The PDK used here is ASAP7 with modified .lib files: the timing, capacitance and power values were changed, while the .lef, .gds and wire RC files are unchanged. All results below are for the modified .lib, and differ from what the original PDK gives.

File: config.mk
export PLATFORM = asap7
export DESIGN_NAME = latch_snapshot_streamer_flat
export DESIGN_NICKNAME = d
export VERILOG_FILES = /design/src/rtl/latch_snapshot_streamer_if.sv /design/src/rtl/latch_snapshot_streamer.sv /design/src/flat_wrapper.sv
export SDC_FILE = /design/constraint.sdc
export NUM_CORES = 1
export LEC_CHECK = 0
export BC_NLDM_LIB_FILES = /design/modified/asap7sc7p5t_AO_RVT_FF_nldm_211120.lib /design/modified/asap7sc7p5t_INVBUF_RVT_FF_nldm_220122.lib /design/modified/asap7sc7p5t_OA_RVT_FF_nldm_211120.lib /design/modified/asap7sc7p5t_SIMPLE_RVT_FF_nldm_211120.lib /design/modified/asap7sc7p5t_SEQ_RVT_FF_nldm_220123.lib
export BUFFER_PORTS_ARGS = -buffer_cell BUFx4_ASAP7_75t_R
export CAP_MARGIN = 15
export CORE_UTILIZATION = 55
export CORNER = BC
export DETAILED_ROUTE_END_ITERATION = 10
export PLACE_DENSITY = 0.79
export SKIP_CTS_REPAIR_TIMING = 1
export SLEW_MARGIN = 20
export SYNTH_ARGS = -nofsm -noshare
export SYNTH_HDL_FRONTEND = slang
export SYNTH_SLANG_ARGS = --single-unit
File: constraint.sdc
# times in ps, capacitances in fF
create_clock -name clk -period 210 [get_ports clk]
set_clock_uncertainty 15 [all_clocks]
set_input_delay 21 -clock clk [delete_from_list [all_inputs] [get_ports clk]]
set_output_delay 21 -clock clk [all_outputs]
set_load 0.5 [all_outputs]
File: src/rtl/latch_snapshot_streamer_if.sv
// Byte stream from the snapshot streamer to the UART transmit side.
// The master drives data/valid and the slave drives ready.
interface latch_snapshot_streamer_if;
   logic [7:0] tx_data;
   logic       tx_valid;
   logic       tx_ready;

   modport master (output tx_data, tx_valid, input  tx_ready);
   modport slave  (input  tx_data, tx_valid, output tx_ready);
endinterface

File: src/rtl/latch_snapshot_streamer.sv
// Freezes all pipeline latch words in one cycle and streams them as a framed byte dump.
// Define SNAPSHOT_CHECKSUM_EN to append an XOR-of-data-bytes checksum byte to each frame.
module latch_snapshot_streamer #(
   parameter int NUM_LATCHES = 16,
   parameter int DATA_W      = 32
) (
   input  logic                          clk,
   input  logic                          rst_n,
   input  logic [NUM_LATCHES*DATA_W-1:0] latch_bus,
   input  logic                          trigger,
   input  logic                          halt,
   latch_snapshot_streamer_if.master     tx,
   output logic                          busy,
   output logic                          done,
   output logic                          overrun
);
   localparam int BPW  = (DATA_W + 7) / 8;
   localparam int WI_W = (NUM_LATCHES > 1) ? $clog2(NUM_LATCHES) : 1;
   localparam int BI_W = (BPW > 1) ? $clog2(BPW) : 1;
   localparam logic [WI_W-1:0] LAST_WORD = WI_W'(NUM_LATCHES - 1);
   localparam logic [BI_W-1:0] LAST_BYTE = BI_W'(BPW - 1);
   localparam logic [7:0]      HDR_BYTE  = 8'hA5;
   localparam logic [7:0]      CNT_BYTE  = 8'(NUM_LATCHES);

   typedef enum logic [2:0] {
      S_IDLE = 3'd0,
      S_HDR  = 3'd1,
      S_CNT  = 3'd2,
      S_DATA = 3'd3,
`ifdef SNAPSHOT_CHECKSUM_EN
      S_CSUM = 3'd4,
`endif
      S_DONE = 3'd5
   } state_t;

   state_t                             state, state_nxt;
   logic [NUM_LATCHES-1:0][DATA_W-1:0] shadow;
   logic [WI_W-1:0]                    word_idx;
   logic [BI_W-1:0]                    byte_idx;
   logic                               halt_q;
   logic                               req;
   logic                               xfer;
   logic                               capture;
   logic                               last_data;
   logic [BPW*8-1:0]                   cur_word;
   logic [7:0]                         data_byte;

   // A held halt only requests on its rising edge.
   assign req       = trigger | (halt & ~halt_q);
   assign xfer      = tx.tx_valid & tx.tx_ready;
   assign capture   = (state == S_IDLE) & req;
   assign last_data = (word_idx == LAST_WORD) & (byte_idx == LAST_BYTE);
   assign busy      = (state != S_IDLE);
   assign done      = (state == S_DONE);

   // Zero-pad the word so bits above DATA_W read as 0 in its last byte.
   always_comb begin
      cur_word             = '0;
      cur_word[DATA_W-1:0] = shadow[word_idx];
      data_byte            = cur_word[byte_idx*8 +: 8];
   end

`ifdef SNAPSHOT_CHECKSUM_EN
   logic [7:0] csum;

   always_ff @(posedge clk or negedge rst_n) begin
      if (!rst_n)                      csum <= '0;
      else if (capture)                csum <= '0;
      else if (state == S_DATA && xfer) csum <= csum ^ data_byte;
   end
`endif

   always_ff @(posedge clk or negedge rst_n) begin
      if (!rst_n) state <= S_IDLE;
      else        state <= state_nxt;
   end

   // Counters move only on a transfer, so tx_data holds while the sink stalls.
   always_comb begin
      state_nxt   = state;
      tx.tx_valid = 1'b0;
      tx.tx_data  = 8'h00;
      case (state)
         S_IDLE: if (req) state_nxt = S_HDR;
         S_HDR: begin
            tx.tx_valid = 1'b1;
            tx.tx_data  = HDR_BYTE;
            if (tx.tx_ready) state_nxt = S_CNT;
         end
         S_CNT: begin
            tx.tx_valid = 1'b1;
            tx.tx_data  = CNT_BYTE;
            if (tx.tx_ready) state_nxt = S_DATA;
         end
         S_DATA: begin
            tx.tx_valid = 1'b1;
            tx.tx_data  = data_byte;
            if (tx.tx_ready && last_data) begin
`ifdef SNAPSHOT_CHECKSUM_EN
               state_nxt = S_CSUM;
`else
               state_nxt = S_DONE;
`endif
            end
         end
`ifdef SNAPSHOT_CHECKSUM_EN
         S_CSUM: begin
            tx.tx_valid = 1'b1;
            tx.tx_data  = csum;
            if (tx.tx_ready) state_nxt = S_DONE;
         end
`endif
         S_DONE:  state_nxt = S_IDLE;
         default: state_nxt = S_IDLE;
      endcase
   end

   always_ff @(posedge clk or negedge rst_n) begin
      if (!rst_n) begin
         halt_q   <= 1'b0;
         overrun  <= 1'b0;
         shadow   <= '0;
         word_idx <= '0;
         byte_idx <= '0;
      end else begin
         halt_q <= halt;
         if (req && state != S_IDLE) overrun <= 1'b1;
         if (capture) begin
            shadow   <= latch_bus;
            word_idx <= '0;
            byte_idx <= '0;
         end else if (state == S_DATA && xfer) begin
            if (byte_idx == LAST_BYTE) begin
               byte_idx <= '0;
               word_idx <= (word_idx == LAST_WORD) ? '0 : word_idx + 1'b1;
            end else begin
               byte_idx <= byte_idx + 1'b1;
            end
         end
      end
   end
endmodule

File: src/flat_wrapper.sv
// flat-port wrapper written by rule: the top's interface ports become plain ports
module latch_snapshot_streamer_flat 
#(
   parameter int NUM_LATCHES = 16,
   parameter int DATA_W      = 32
)
  (clk, rst_n, latch_bus, trigger, halt, busy, done, overrun, tx_tx_data, tx_tx_valid, tx_tx_ready);
  latch_snapshot_streamer_if tx_i ();
  input  logic clk;
  input  logic rst_n;
  input  logic [NUM_LATCHES*DATA_W-1:0] latch_bus;
  input  logic trigger;
  input  logic halt;
  output logic busy;
  output logic done;
  output logic overrun;
  output wire logic [$bits(tx_i.tx_data)-1:0] tx_tx_data;
  output wire logic [$bits(tx_i.tx_valid)-1:0] tx_tx_valid;
  input wire logic [$bits(tx_i.tx_ready)-1:0] tx_tx_ready;
  assign tx_tx_data = tx_i.tx_data;
  assign tx_tx_valid = tx_i.tx_valid;
  assign tx_i.tx_ready = tx_tx_ready;
  latch_snapshot_streamer #(.NUM_LATCHES(NUM_LATCHES), .DATA_W(DATA_W)) u_core (.clk(clk), .rst_n(rst_n), .latch_bus(latch_bus), .trigger(trigger), .halt(halt), .tx(tx_i), .busy(busy), .done(done), .overrun(overrun));
endmodule
File: asap7_excerpts/config.mk
# Excerpt of asap7/config.mk
# A value set with ?= is a default, which the design's own settings replace.
export DONT_USE_CELLS          = *x1p*_ASAP7* *xp*_ASAP7*
export DONT_USE_CELLS          += SDF* ICG*
export IO_PLACER_H             ?= M4
export IO_PLACER_V             ?= M5
export MIN_ROUTING_LAYER       ?= M2
export MIN_CLK_ROUTING_LAYER   ?= M4
export MAX_ROUTING_LAYER       ?= M7
File: asap7_excerpts/tech.lef
# Excerpt of asap7/lef/asap7_tech_1x_201209.lef
LAYER M2
  TYPE ROUTING ;
  DIRECTION HORIZONTAL ;
  WIDTH 0.018 ;
  PITCH 0.045 0.036 ;
END M2
LAYER M3
  TYPE ROUTING ;
  DIRECTION VERTICAL ;
  PITCH 0.036 ;
  WIDTH 0.018 ;
END M3
LAYER M4
  TYPE ROUTING ;
  DIRECTION HORIZONTAL ;
  PITCH 0.048 ;
  WIDTH 0.024 ;
END M4
LAYER M5
  TYPE ROUTING ;
  DIRECTION VERTICAL ;
  PITCH 0.048 ;
  WIDTH 0.024 ;
END M5
LAYER M6
  TYPE ROUTING ;
  DIRECTION HORIZONTAL ;
  PITCH 0.064 ;
  WIDTH 0.032 ;
END M6
LAYER M7
  TYPE ROUTING ;
  DIRECTION VERTICAL ;
  PITCH 0.064 ;
  WIDTH 0.032 ;
  TYPE ROUTING ;
  DIRECTION VERTICAL ;
END M7
# Excerpt of asap7/lef/asap7sc7p5t_28_R_1x_220121a.lef
SITE asap7sc7p5t
  CLASS CORE ;
  SIZE 0.054 BY 0.270 ;
END asap7sc7p5t
File: asap7_excerpts/setRC.tcl
# Excerpt of asap7/setRC.tcl
# kohm/um and fF/um, for estimates until the routed wires are extracted.
set_layer_rc -layer M2 -resistance 4.62311E-02 -capacitance 1.84542E-01
set_layer_rc -layer M3 -resistance 3.63251E-02 -capacitance 1.53955E-01
set_layer_rc -layer M4 -resistance 2.03083E-02 -capacitance 1.89434E-01
set_layer_rc -layer M5 -resistance 1.93005E-02 -capacitance 1.71593E-01
set_layer_rc -layer M6 -resistance 1.18619E-02 -capacitance 1.76146E-01
set_layer_rc -layer M7 -resistance 1.25311E-02 -capacitance 1.47030E-01
set_wire_rc -signal -resistance 3.23151E-02 -capacitance 1.73323E-01
set_wire_rc -clock -resistance 5.13971E-02 -capacitance 1.44549E-01
File: asap7_excerpts/modified/cells.lib
/* modified .lib (not the original values) */
/* Excerpt of the modified library that the flow read. It holds, for a selection of cell families,
   the type with the most total area after synthesis of the first run. Some cells of the worst setup
   path after synthesis of the first run are included. Delay tables are given for some arcs of that
   path, cut to the rows and columns near its slews and loads. Of an arc's conditions, only those
   that set its delay on the path are kept. The other tables are samples, cut to their first index
   points. Units and nominal conditions, the same in each file, are given once. Everything else is
   left out. */
/* /design/modified/asap7sc7p5t_AO_RVT_FF_nldm_211120.lib (modified) */
library (asap7sc7p5t_AO_RVT_FF_nldm_211120) {
  delay_model : table_lookup;
  capacitive_load_unit (1,ff);
  leakage_power_unit : "1pW";
  time_unit : "1ps";
  voltage_unit : "1V";
  nom_voltage : 0.77;
  lu_table_template (delay_template_7x7_x1) {
    variable_1 : input_net_transition;
    variable_2 : total_output_net_capacitance;
  }
  power_lut_template (power_template_7x7_x1) {
    variable_1 : input_transition_time;
    variable_2 : total_output_net_capacitance;
  }
  cell (AO21x1_ASAP7_75t_R) {
    area : 0.08748;
    leakage_power () {
      value : 136.145;
    }
    pin (Y) {
      direction : output;
      function : "(A1 * A2) + (B)";
      timing () {
        related_pin : "A1";
        timing_sense : positive_unate;
        timing_type : combinational;
        cell_rise (delay_template_7x7_x1) {
          index_1 ("5, 10");
          index_2 ("0.72, 1.44");
          values ( \
            "6.39886, 7.57931", \
            "6.85448, 8.03686" \
          );
        }
      }
      internal_power () {
        related_pin : "B";
        when : "(!A1 * !A2)";
        rise_power (power_template_7x7_x1) {
          index_1 ("5, 10, 20");
          index_2 ("0.72, 1.44");
          values ( \
            "0.153212, 0.16042", \
            "0.145856, 0.151787", \
            "0.141548, 0.146925" \
          );
        }
      }
    }
    pin (A1) {
      direction : input;
      capacitance : 0.551807;
      rise_capacitance : 0.551807;
      fall_capacitance : 0.544321;
    }
    pin (A2) {
      direction : input;
      capacitance : 0.564414;
      rise_capacitance : 0.564414;
      fall_capacitance : 0.564261;
    }
    pin (B) {
      direction : input;
      capacitance : 0.564672;
      rise_capacitance : 0.557868;
      fall_capacitance : 0.564672;
    }
  }
}
/* /design/modified/asap7sc7p5t_INVBUF_RVT_FF_nldm_220122.lib (modified) */
library (asap7sc7p5t_INVBUF_RVT_FF_nldm_211120) {
  lu_table_template (delay_template_7x7_x1) {
    variable_1 : input_net_transition;
    variable_2 : total_output_net_capacitance;
  }
  cell (BUFx2_ASAP7_75t_R) {
    area : 0.0729;
    leakage_power () {
      value : 185.264;
    }
    pin (Y) {
      direction : output;
      function : "A";
      timing () {
        related_pin : "A";
        timing_sense : positive_unate;
        timing_type : combinational;
        cell_fall (delay_template_7x7_x1) {
          index_1 ("5, 10");
          index_2 ("1.44, 2.88, 5.76, 11.52");
          values ( \
            "12.4574, 14.5131, 18.0615, 24.5176", \
            "13.9807, 16.0379, 19.5591, 26.0132" \
          );
        }
      }
    }
    pin (A) {
      direction : input;
      capacitance : 0.380848;
      rise_capacitance : 0.380848;
      fall_capacitance : 0.380626;
    }
  }
  cell (BUFx6f_ASAP7_75t_R) {
    area : 0.1458;
    pin (Y) {
      direction : output;
      function : "A";
      timing () {
        related_pin : "A";
        timing_sense : positive_unate;
        timing_type : combinational;
        cell_fall (delay_template_7x7_x1) {
          index_1 ("5, 10, 20");
          index_2 ("2.88, 5.76, 11.52");
          values ( \
            "10.8458, 12.3625, 14.9113", \
            "12.4295, 13.9352, 16.5029", \
            "15.2898, 16.8188, 19.3394" \
          );
        }
      }
    }
    pin (A) {
      direction : input;
      capacitance : 0.879886;
      rise_capacitance : 0.879886;
      fall_capacitance : 0.877549;
    }
  }
  cell (INVx1_ASAP7_75t_R) {
    area : 0.04374;
    leakage_power () {
      value : 50.5551;
    }
    pin (Y) {
      direction : output;
      function : "!A";
      timing () {
        related_pin : "A";
        timing_sense : negative_unate;
        timing_type : combinational;
        cell_rise (delay_template_7x7_x1) {
          index_1 ("5, 10");
          index_2 ("0.72, 1.44");
          values ( \
            "2.83143, 3.90805", \
            "3.63719, 4.82483" \
          );
        }
      }
    }
    pin (A) {
      direction : input;
      capacitance : 0.567484;
      rise_capacitance : 0.567453;
      fall_capacitance : 0.567484;
    }
  }
}
/* /design/modified/asap7sc7p5t_OA_RVT_FF_nldm_211120.lib (modified) */
library (asap7sc7p5t_OA_RVT_FF_nldm_211120) {
  lu_table_template (delay_template_7x7_x1) {
    variable_1 : input_net_transition;
    variable_2 : total_output_net_capacitance;
  }
  power_lut_template (power_template_7x7_x1) {
    variable_1 : input_transition_time;
    variable_2 : total_output_net_capacitance;
  }
  cell (OA211x2_ASAP7_75t_R) {
    area : 0.11664;
    leakage_power () {
      value : 286.761;
    }
    pin (Y) {
      direction : output;
      function : "(A1 * B * C) + (A2 * B * C)";
      timing () {
        related_pin : "A1";
        timing_sense : positive_unate;
        timing_type : combinational;
        cell_fall (delay_template_7x7_x1) {
          index_1 ("5, 10, 20");
          index_2 ("1.44, 2.88");
          values ( \
            "11.3955, 12.8155", \
            "11.9248, 13.3516", \
            "13.024, 14.4422" \
          );
        }
      }
      timing () {
        related_pin : "C";
        timing_sense : positive_unate;
        timing_type : combinational;
        when : "(A1 * A2 * B)";
        cell_fall (delay_template_7x7_x1) {
          index_1 ("5, 10");
          index_2 ("1.44, 2.88");
          values ( \
            "13.8433, 15.3245", \
            "14.622, 16.11" \
          );
        }
      }
      internal_power () {
        related_pin : "C";
        when : "(!A1 * A2 * B)";
        rise_power (power_template_7x7_x1) {
          index_1 ("5, 10, 20");
          index_2 ("1.44, 2.88, 5.76");
          values ( \
            "0.377319, 0.387183, 0.402365", \
            "0.37382, 0.38335, 0.398663", \
            "0.369477, 0.377528, 0.382223" \
          );
        }
      }
    }
    pin (A1) {
      direction : input;
      capacitance : 0.530343;
      rise_capacitance : 0.525906;
      fall_capacitance : 0.530343;
    }
    pin (A2) {
      direction : input;
      capacitance : 0.559011;
      rise_capacitance : 0.558666;
      fall_capacitance : 0.559011;
    }
    pin (B) {
      direction : input;
      capacitance : 0.428277;
      rise_capacitance : 0.428277;
      fall_capacitance : 0.421685;
    }
    pin (C) {
      direction : input;
      capacitance : 0.438316;
      rise_capacitance : 0.438316;
      fall_capacitance : 0.430359;
    }
  }
  cell (OA31x2_ASAP7_75t_R) {
    area : 0.2187;
    pin (Y) {
      direction : output;
      function : "(A1 * B1) + (A2 * B1) + (A3 * B1)";
      timing () {
        related_pin : "A1";
        timing_sense : positive_unate;
        timing_type : combinational;
        cell_fall (delay_template_7x7_x1) {
          index_1 ("5, 10, 20");
          index_2 ("1.44, 2.88");
          values ( \
            "8.79577, 10.0859", \
            "9.26701, 10.5534", \
            "10.0889, 11.3796" \
          );
        }
      }
    }
    pin (A1) {
      direction : input;
      capacitance : 0.957322;
      rise_capacitance : 0.939556;
      fall_capacitance : 0.957322;
    }
    pin (A2) {
      direction : input;
      capacitance : 0.961543;
      rise_capacitance : 0.945949;
      fall_capacitance : 0.961543;
    }
    pin (A3) {
      direction : input;
      capacitance : 1.13552;
      rise_capacitance : 1.13552;
      fall_capacitance : 1.13396;
    }
    pin (B1) {
      direction : input;
      capacitance : 0.545041;
      rise_capacitance : 0.545041;
      fall_capacitance : 0.537667;
    }
  }
}
/* /design/modified/asap7sc7p5t_SIMPLE_RVT_FF_nldm_211120.lib (modified) */
library (asap7sc7p5t_SIMPLE_RVT_FF_nldm_250407) {
  lu_table_template (delay_template_7x7) {
    variable_1 : input_net_transition;
    variable_2 : total_output_net_capacitance;
  }
  cell (AND3x1_ASAP7_75t_R) {
    area : 0.08748;
    cell_leakage_power : 172.168;
    leakage_power () {
      value : 172.168;
    }
    pin (Y) {
      direction : output;
      function : "(A * B * C)";
      timing () {
        related_pin : "A";
        timing_sense : positive_unate;
        timing_type : combinational;
        cell_rise (delay_template_7x7) {
          index_1 ("5, 10, 20");
          index_2 ("0.72, 1.44");
          values ( \
            "13.4689, 15.6579", \
            "14.5427, 16.7195", \
            "16.6711, 18.8594" \
          );
        }
      }
    }
    pin (A) {
      direction : input;
      capacitance : 0.476925;
      rise_capacitance : 0.476268;
      fall_capacitance : 0.476925;
    }
    pin (B) {
      direction : input;
      capacitance : 0.447086;
      rise_capacitance : 0.447086;
      fall_capacitance : 0.438931;
    }
    pin (C) {
      direction : input;
      capacitance : 0.471154;
      rise_capacitance : 0.471154;
      fall_capacitance : 0.462439;
    }
  }
  cell (NAND2x1_ASAP7_75t_R) {
    area : 0.08748;
    cell_leakage_power : 98.5808;
    leakage_power () {
      value : 98.5808;
    }
    pin (Y) {
      direction : output;
      function : "(!A) + (!B)";
      timing () {
        related_pin : "A";
        timing_sense : negative_unate;
        timing_type : combinational;
        cell_rise (delay_template_7x7) {
          index_1 ("5, 10");
          index_2 ("0.72, 1.44, 2.88");
          values ( \
            "4.73051, 5.95189, 8.32607", \
            "5.73033, 6.959, 9.34935" \
          );
        }
      }
    }
    pin (A) {
      direction : input;
      capacitance : 0.776866;
      rise_capacitance : 0.776866;
      fall_capacitance : 0.752623;
    }
    pin (B) {
      direction : input;
      capacitance : 0.777996;
      rise_capacitance : 0.776837;
      fall_capacitance : 0.777996;
    }
  }
  cell (NOR2x1_ASAP7_75t_R) {
    area : 0.08748;
    cell_leakage_power : 61.4697;
    leakage_power () {
      value : 61.4697;
    }
    pin (Y) {
      direction : output;
      function : "(!A * !B)";
      timing () {
        related_pin : "A";
        timing_sense : negative_unate;
        timing_type : combinational;
        cell_rise (delay_template_7x7) {
          index_1 ("5, 10, 20");
          index_2 ("0.72, 1.44, 2.88");
          values ( \
            "4.05001, 5.1776, 7.38302", \
            "4.77748, 5.94106, 8.15752", \
            "5.7147, 7.10201, 9.56484" \
          );
        }
      }
    }
    pin (A) {
      direction : input;
      capacitance : 0.926024;
      rise_capacitance : 0.894838;
      fall_capacitance : 0.926024;
    }
    pin (B) {
      direction : input;
      capacitance : 0.938561;
      rise_capacitance : 0.938561;
      fall_capacitance : 0.936895;
    }
  }
  cell (OR3x1_ASAP7_75t_R) {
    area : 0.08748;
    cell_leakage_power : 115.035;
    leakage_power () {
      value : 115.035;
    }
    pin (Y) {
      direction : output;
      function : "(A) + (B) + (C)";
      timing () {
        related_pin : "C";
        timing_sense : positive_unate;
        timing_type : combinational;
        cell_fall (delay_template_7x7) {
          index_1 ("5, 10, 20");
          index_2 ("0.72, 1.44");
          values ( \
            "9.87405, 11.1576", \
            "10.3163, 11.5993", \
            "11.1676, 12.4448" \
          );
        }
      }
    }
    pin (A) {
      direction : input;
      capacitance : 0.437976;
      rise_capacitance : 0.437976;
      fall_capacitance : 0.437153;
    }
    pin (B) {
      direction : input;
      capacitance : 0.410835;
      rise_capacitance : 0.402978;
      fall_capacitance : 0.410835;
    }
    pin (C) {
      direction : input;
      capacitance : 0.433;
      rise_capacitance : 0.424219;
      fall_capacitance : 0.433;
    }
  }
  cell (TIEHIx1_ASAP7_75t_R) {
    area : 0.04374;
    cell_leakage_power : 1.70375;
    leakage_power () {
      value : 1.70375;
    }
    pin (H) {
      direction : output;
      function : "1";
    }
  }
  cell (XNOR2x1_ASAP7_75t_R) {
    area : 0.17496;
    cell_leakage_power : 348.02;
    leakage_power () {
      value : 348.02;
    }
    pin (Y) {
      direction : output;
      function : "(A * B) + (!A * !B)";
      timing () {
        related_pin : "A";
        timing_sense : non_unate;
        timing_type : combinational;
        cell_rise (delay_template_7x7) {
          index_1 ("5, 10");
          index_2 ("0.72, 1.44");
          values ( \
            "7.04273, 8.92457", \
            "8.53247, 10.3788" \
          );
        }
      }
    }
    pin (A) {
      direction : input;
      capacitance : 1.42904;
      rise_capacitance : 1.39109;
      fall_capacitance : 1.42904;
    }
    pin (B) {
      direction : input;
      capacitance : 1.44435;
      rise_capacitance : 1.43221;
      fall_capacitance : 1.44435;
    }
  }
}
/* /design/modified/asap7sc7p5t_SEQ_RVT_FF_nldm_220123.lib (modified) */
library (asap7sc7p5t_SEQ_RVT_FF_nldm_220123) {
  lu_table_template (delay_template_7x7) {
    variable_1 : input_net_transition;
    variable_2 : total_output_net_capacitance;
  }
  power_lut_template (passive_power_template_7x1) {
    variable_1 : input_transition_time;
  }
  cell (DFFASRHQNx1_ASAP7_75t_R) {
    area : 0.37908;
    leakage_power () {
      value : 442.357;
    }
    pin (QN) {
      direction : output;
      function : "IQN";
      timing () {
        related_pin : "CLK";
        timing_sense : non_unate;
        timing_type : rising_edge;
        cell_fall (delay_template_7x7) {
          index_1 ("5, 10");
          index_2 ("0.72, 1.44, 2.88");
          values ( \
            "20.8178, 23.0512, 26.6513", \
            "21.6911, 23.9274, 27.5279" \
          );
        }
      }
    }
    pin (CLK) {
      direction : input;
      capacitance : 0.342143;
      rise_capacitance : 0.342143;
      fall_capacitance : 0.342011;
      internal_power () {
        when : "(!D * !RESETN * !SETN * !QN)";
        rise_power (passive_power_template_7x1) {
          index_1 ("5, 10");
          values ( \
            "0.351225, 0.346143" \
          );
        }
      }
    }
    pin (D) {
      direction : input;
      capacitance : 0.423932;
      rise_capacitance : 0.423932;
      fall_capacitance : 0.421947;
    }
    pin (RESETN) {
      direction : input;
      capacitance : 0.545978;
      rise_capacitance : 0.545978;
      fall_capacitance : 0.544206;
    }
    pin (SETN) {
      direction : input;
      capacitance : 0.791833;
      rise_capacitance : 0.790235;
      fall_capacitance : 0.791833;
    }
    ff (IQN,IQNN) {
      clear : "!SETN";
      clocked_on : "CLK";
      next_state : "!D";
      preset : "!RESETN";
    }
  }
}
(results with the modified .lib)
# Use of the excerpt's cells after synthesis of the first run

Instances and area:

| cell                          | count | area of all instances (µm²) |
|---|---|---|
| DFFASRHQNx1                   | 523   | 198.259 |
| AO21x1                        | 559   | 48.901 |
| OA211x2                       | 258   | 30.093 |
| NOR2x1                        | 276   | 24.144 |
| AND3x1                        | 268   | 23.445 |
| NAND2x1                       | 250   | 21.870 |
| BUFx2                         | 162   | 11.810 |
| INVx1                         | 258   | 11.285 |
| OR3x1                         | 47    | 4.112 |
| BUFx6f                        | 13    | 1.895 |
| OA31x2                        | 3     | 0.656 |
| XNOR2x1                       | 1     | 0.175 |
| TIEHIx1                       | 1     | 0.044 |
| types not in the excerpt (16) | 165   | 21.637 |
| all cells                     | 2784  | 398.326 |

# Cell delays on the worst setup path before layout of the first run

OpenSTA, ideal clock, no wires.

Path type: reg2out
Clock arrival at the launching flip-flop: 0.0 ps

Arcs:

| cell        | arc     | edges      | input slew (ps) | output load (fF) | arc delay (ps) |
|---|---|---|---|---|---|
| DFFASRHQNx1 | CLK->QN | rise->fall | 0.0             | 0.88             | 20.4 |
| BUFx6f      | A->Y    | fall->fall | 8.8             | 2.67             | 11.9 |
| BUFx6f      | A->Y    | fall->fall | 5.3             | 6.04             | 12.6 |
| BUFx6f      | A->Y    | fall->fall | 7.9             | 6.69             | 13.7 |
| BUFx2       | A->Y    | fall->fall | 8.5             | 5.40             | 18.7 |
| OA211x2     | A1->Y   | fall->fall | 15.3            | 0.43             | 11.5 |
| OR3x1       | C->Y    | fall->fall | 4.4             | 0.43             | 9.3 |
| OA211x2     | C->Y    | fall->fall | 3.6             | 0.53             | 12.7 |
| OA211x2     | A1->Y   | fall->fall | 4.6             | 0.96             | 10.9 |
| OA31x2      | A1->Y   | fall->fall | 5.1             | 0.50             | 8.0 |

Arrival time: 129.6 ps
Required time: 174.0 ps
Slack: 44.4 ps

(results with the modified .lib)
==> summary.txt, run 1 <==
Pwr
  • Design Power: 19.6 mW
  • Leak pwr: 582 nW
  • Worst vdd ir: 19.4 mV
  • Power Density: 35,800 nW/µm²

Min path
  • Hold_sp: latch_bus[299]
  • Worst min path class: in2reg
  • Hold Crit Depth: 3

Routing
  • M2 wire length: 3540 µm
  • Final antenna-violating net count: 0
  • WL/cell: 2.75 µm
  • WL final: 13,300 µm
  • M3 WL: 6590 µm
  • Top sig layer: M7
  • M4 WL post-DR: 2470 µm
  • Drc violations: 0
  • DRT Pass-1 Iters: 5
  • Vias: 36,484
  • Drt first-iter violations: 1,199
  • Routed vias/inst: 7.56

Floorplanning
  • Initial Utilization: 0.555
  • DIE WIDTH: 28.9 µm
  • Die Y: 28.9 µm
  • Row count: 99
  • I/O pin cnt: 529
  • Die ar.: 836 µm²
  • Core box area: 717 µm²

CTS
  • CTS tree: built
  • Clk slew on worst S/H paths: 15 ps
  • Worst skew pair latency: 61 ps
  • Total CTS buffers: 35
  • Clk buf depth: 3
  • # H-tree levels: 2
  • Total clock sinks: 523
  • Root buffer cell: BUFx8

Worst setup path
  • Beginning of the critical path: u_core.word_idx[2]$_DFFE_PN0P_
  • Critical R2R Capture: u_core.shadow[392]$_DFFE_PN0P_
  • Crit path to: tx_tx_data[2]
  • Crit Path Max Fanout: 52
  • Reg2reg start: u_core.state[1]$_DFFE_PN0P_
  • Crit path launch type: flop
  • Critical path arrival: 232 ps
  • CP required: 174 ps
  • CP Capture Type: primary output
  • CP Class: reg2out
  • Reg2Reg Setup Slack: 6 ps
  • R2R depth: 6

Timing
  • RSZ-0062 raised after global routing: yes
  • Hold WS: -35.9 ps
  • Worst slew margin: 0.519
  • Fmax: 3.74 GHz
  • Tcrit/Tclk final: 1.27
  • Hold Vio Cnt, Final: 522
  • Slew @ Worst Pin: 154 ps
  • Setup ws final: -57.6 ps
  • Slew Limit Fails: 0
  • Final setup vio count: 9
  • Minimum clock period: 268 ps

Global routing
  • GRT Residual Overflow: 0
  • Vias in the first global route: 28,208
  • Largest net degree at the start of global routing: 91
  • Global-route wire length before repair: 17,100 µm
  • Gr usage total: 0.166

Place
  • Post-DP HPWL: 9130 µm
  • Routability Congestion: 0.653
  • Port bufs: 528
  • Dpl cell area: 470 µm²

Synth
  • Register area share after synthesis: 0.498
  • Syn_area_per_cell: 0.143 µm²
  • Distinct cells, synth: 29
  • Ys Warns: 1
  • Mapped Area: 398 µm²
  • Number of synthesized register bits: 523
  • Cell count after synthesis: 2,784

Final layout
  • Number of diodes: 0
  • Fin area: 548 µm²
  • Share of layout cells above drive strength 1: 0.407
  • Layout overhead on the synthesized area: 37.5%
  • Fillcell total: 2,988
  • Layout Nets: 5,068

Status
  • Failing checks: hold timing, setup timing
  • Outcome: finished, violations left

Job
  • Max-Cap Viols: 0
worst min-delay path by stage:
stage                                                 to
after floorplan           u_core.byte_idx[0]$_DFFE_PN0P_
after global placement        u_core.overrun$_DFFE_PN0P_
after detailed placement      u_core.overrun$_DFFE_PN0P_
after CTS                        u_core.halt_q$_DFF_PN0_
after global routing      u_core.shadow[376]$_DFFE_PN0P_
final                     u_core.shadow[299]$_DFFE_PN0P_
sequential cells by signal, indices dropped and copies added, names as in the netlist:
name,count
u_core.byte_idx,2
u_core.halt_q,1
u_core.overrun,1
u_core.shadow,512
u_core.state,3
u_core.word_idx,4
cells in the mapped netlist:
library cell / count / area [µm²]
OR2x2: 9 / 0.787
NAND2x1: 250 / 21.9
NOR2x1: 276 / 24.1
BUFx3: 46 / 4.02
AO31x2: 1 / 0.233
AO221x1: 1 / 0.146
AO33x2: 4 / 0.583
BUFx4f: 8 / 0.933
OA31x2: 3 / 0.656
BUFx6f: 13 / 1.90
NOR3x1: 1 / 0.160
XNOR2x1: 1 / 0.175
AND2x2: 16 / 1.40
AND3x2: 3 / 0.306
OA211x2: 258 / 30.1
OA33x2: 38 / 5.54
OR3x1: 47 / 4.11
DFFASRHQNx1: 523 / 198
BUFx2: 162 / 11.8
OR5x1: 2 / 0.233
TIEHIx1: 1 / 0.0437
AO21x1: 559 / 48.9
OA21x2: 3 / 0.306
INVx2: 1 / 0.0583
INVx1: 258 / 11.3
BUFx12f: 22 / 5.77
AND3x1: 268 / 23.4
OAI21x1: 9 / 1.05
OR4x1: 1 / 0.102
where the power goes:
part / internal (mW) / switching [mW]
Combinational: 6.55 / 3.79
Sequential: 5.80 / 0.872
Clock: 1.47 / 1.12
critical path: stages (launching register included):
cell and delay [ps]:
DFFASRHQNx1 26, INVx1 7, BUFx12f 14, OA211x2 28, OA33x2 16, AO21x1 8
AO33x2 13, OR2x2 10, BUFx4 17
layout by cell type (no fill, tap or decap), drive strengths merged, types with 2 or more instances in the layout:
| master | synthesis | routed |
|---|---|---|
| CKINVDC | 0 | 4 |
| OA21 | 3 | 3 |
| OR3 | 47 | 47 |
| BUF | 251 | 1506 |
| OR2 | 9 | 9 |
| AND3 | 271 | 271 |
| NOR2 | 276 | 276 |
| OA31 | 3 | 3 |
| AO33 | 4 | 4 |
| OAI21 | 9 | 9 |
| OA211 | 258 | 258 |
| OR5 | 2 | 2 |
| INV | 259 | 272 |
| AO21 | 559 | 559 |
| OA33 | 38 | 38 |
| TIEHI | 1 | 523 |
| DFFASRHQN | 523 | 523 |
| NAND2 | 250 | 250 |
| AND2 | 16 | 16 |
metal layers:
layer  global-route usage  up-vias
M6                      0        2
M2                  0.381    19089
M1                      -    12468
M5                 0.0441       10
M7                      0        -
M3                  0.331     4335
M4                 0.0668      580
cells by family (layout without fill, tap and decap cells):
kind of cell | count (synthesis) | in the layout | synth area share
AO/OA/AOI/OAI | 876 | 876 | 0.220
XOR/XNOR | 1 | 1 | 0.000439
buffers and inverters | 510 | 1782 | 0.0898
flip-flops | 523 | 523 | 0.498
other | 1 | 523 | 0.000110
AND/OR/NAND/NOR | 873 | 873 | 0.192
through the flow:
stage	util	setup TNS, ps	setup WS (ps)	hold WS, ps	std cells
floorplan	-	0	44.4	-3.64	3306
global placement	0.656	0	14.0	8.03	3935
detailed placement	0.656	0	13.2	8.24	3935
CTS	0.676	-395	-51.8	-50.7	3999
global route	0.764	-436	-57.7	-37.1	4826
finish	0.764	-421	-57.6	-35.9	4826
area by class of cell:
type / count / area, µm² / share of cell area
multi-input cells: 1750 / 165 / 0.300
inverters: 259 / 11.3 / 0.0207
tie cells: 523 / 22.9 / 0.0418
flip-flops and latches: 523 / 198 / 0.362
clock inverters: 17 / 2.20 / 0.00402
well taps: 248 / 7.23 / 0.0132
clock buffers: 47 / 12.3 / 0.0225
repair buffers: 1459 / 129 / 0.236
(Power assumes the default switching activity.)
==> run 2: changes to the inputs <==
CTS_BUF_LIST = BUFx4_ASAP7_75t_R   (was unset)
(results with the modified .lib)
==> run 2 against run 1 <==
- the flow still finishes with violations (hold timing, setup timing)
- clock power barely moved
- routed wire length grew 4.5%
- utilization grew 0.35 points
- combinational power shrank 5%
- sequential power barely moved
- register-to-register slack got worse by 19 ps
- worst hold slack got worse by 6.9 ps
- final cell count rose by 2.6%
- sequential share of layout area fell by 0.17 points
- design area grew 0.46%
- largest cell class unchanged
- highest routed layer unchanged
==> summary.txt, run 2 (synthesis results as in run 1) <==
Status
  • Outcome: finished, violations left
  • Failing checks: hold timing, setup timing

Min path
  • Worst min path class: in2reg

Final layout
  • Layout Nets: 5,161
  • Most common cell after layout, fill and taps aside: BUFx2
  • Regs by FF count: u_core.shadow x512, u_core.word_idx x4, u_core.state x3
  • Most frequent cells in the layout: BUFx2 (827), BUFx4 (675), AO21x1 (558)
  • Fillcell total: 2,928
  • Share of layout cells above drive strength 1: 0.420
  • Fin area: 550 µm²
  • Number of diodes: 0
  • Layout overhead on the synthesized area: 38.2%
  • Final Util: 0.767
  • Max FFs per register: 512
  • Biggest register: u_core.shadow

Place
  • Port bufs: 528
  • Routability Congestion: 0.653
  • Post-DP HPWL: 9130 µm
  • Dpl cell area: 470 µm²

CTS
  • Total clock sinks: 523
  • Root buffer cell: BUFx4
  • CTS tree: built
  • Clk slew on worst S/H paths: 10 ps
  • Clk buf depth: 3
  • # H-tree levels: 3
  • Worst skew pair latency: 71 ps
  • Total CTS buffers: 104

Worst setup path
  • Critical path's largest stage delay: 27 ps
  • Slowest CP cell: DFFASRHQNx1
  • CP Class: reg2out
  • Crit path launch type: flop
  • Critical path arrival: 238 ps
  • Reg2Reg Setup Slack: -13 ps
  • Most used cell, CP: BUFx6f
  • Crit Path Max Fanout: 26
  • Critical-path cell list: BUFx6f, BUFx6f, NAND2x1, OA211x2, OR3x1, AND3x1, OA33x2, AND3x2, BUFx4
  • CP required: 174 ps
  • CP Capture Type: primary output

Timing
  • Setup TNS: -614 ps
  • Slew Limit Fails: 0
  • Setup ws final: -64.0 ps
  • Tcrit/Tclk final: 1.30
  • Final setup vio count: 41
  • Minimum clock period: 274 ps
  • Hold WS: -42.8 ps
  • Hold Vio Cnt, Final: 491
  • RSZ-0062 raised after global routing: yes
  • Worst slew margin: 0.292
  • Slew @ Worst Pin: 227 ps
  • Fmax: 3.65 GHz

Routing
  • WL final: 13,900 µm
  • Vias: 37,529
  • Drt first-iter violations: 1,467
  • Routed vias/inst: 7.58
  • Final antenna-violating net count: 0
  • Drc violations: 0
  • WL/cell: 2.80 µm
  • DRT Pass-1 Iters: 4

Pwr
  • Part of the power in registers: 0.351
  • Sw Share: 0.299
  • Clock share of power: 0.136
  • Combinational Power Share: 0.513
  • P_int: 13.4 mW
  • Leak pwr: 585 nW
  • Worst vdd ir: 13.7 mV
  • Power Density: 34,600 nW/µm²
  • Net switching power figure: 5.69 mW
  • Design Power: 19.1 mW

Global routing
  • Gr usage total: 0.169
  • Global-route wire length before repair: 17,300 µm
  • Vias in the first global route: 28,731
  • GRT Residual Overflow: 0
  • Largest net degree at the start of global routing: 91

Floorplanning
  • Initial Utilization: 0.555
  • Core box area: 717 µm²
  • I/O pin cnt: 529
  • Die ar.: 836 µm²
  • Die Y: 28.9 µm
  • DIE WIDTH: 28.9 µm
  • Row count: 99

Job
  • Max-Cap Viols: 0
## run 2: changes by cell type in the layout (fill, tap and decap cells not counted), moves of 5 or more
cell,previous run,this run
BUFx4f,12,3
BUFx16f,33,1
INVx1,258,270
BUFx3,58,69
BUFx4,526,675
BUFx12f,13,8
BUFx2,810,827
## run 2: layer usage
| layer | GRT usage | vias to the layer above | share of wire | routed length (µm) |
|---|---|---|---|---|
| M7 | 0 | - | 0.000072 | 1 |
| M6 | 0 | 2 | 0.00094 | 13 |
| M5 | 0.0472 | 14 | 0.052 | 717 |
| M4 | 0.0787 | 632 | 0.19 | 2570 |
| M3 | 0.331 | 4539 | 0.50 | 6910 |
| M2 | 0.379 | 19654 | 0.26 | 3640 |
| M1 | - | 12688 | - | - |
## run 2: power groups by stage
stage	Sequential (mW)	Clock [mW]	Combinational, mW
finish	6.68	2.60	9.77
global route	6.72	2.70	9.97
CTS	6.64	2.55	9.05
detailed placement	6.70	0	9.00
global placement	6.70	0	8.92
floorplan	6.51	0	7.66
## run 2: worst max-delay path: cells and delay by family (launching register included)
family | cells | cell delay, ps
compound gates | 2 | 18
simple gates | 4 | 46
buf+inv | 3 | 61
flops | 1 | 27
## run 2: metrics by stage
step / instances / hold WS, ps / worst slack (ps)
2_1_floorplan: 3306 / -3.64 / 44.4
3_3_place_gp: 3935 / 8.03 / 14.0
3_5_place_dp: 3935 / 8.24 / 13.2
4_1_cts: 4102 / -60.1 / -63.1
5_1_grt: 4953 / -47.6 / -72.1
6_report: 4953 / -42.8 / -64.0
## run 2: final timing paths
kind                                                  end  cells past startpoint                      startpoint
setup / recovery                            tx_tx_data[3]                      9  u_core.word_idx[0]$_DFFE_PN0P_
hold / removal             u_core.shadow[292]$_DFFE_PN0P_                      3                  latch_bus[292]
setup reg to reg           u_core.shadow[392]$_DFFE_PN0P_                      8     u_core.state[1]$_DFFE_PN0P_
hold reg to reg                u_core.overrun$_DFFE_PN0P_                      2      u_core.overrun$_DFFE_PN0P_
max in group asynchronous  u_core.shadow[345]$_DFFE_PN0P_                      7                           rst_n
min in group asynchronous   u_core.shadow[20]$_DFFE_PN0P_                      6                           rst_n
## run 2: area by class of cell
type                            count  area, µm²  area share
Sequential cell                   523        198       0.360
Multi-Input combinational cell   1750        165       0.299
Timing Repair Buffer             1483        130       0.236
Tie cell                          523       22.9      0.0416
Clock buffer                      149       15.2      0.0276
Inverter                          259       11.4      0.0206
Tap cell                          248       7.23      0.0131
Clock inverter                     18      0.889     0.00162
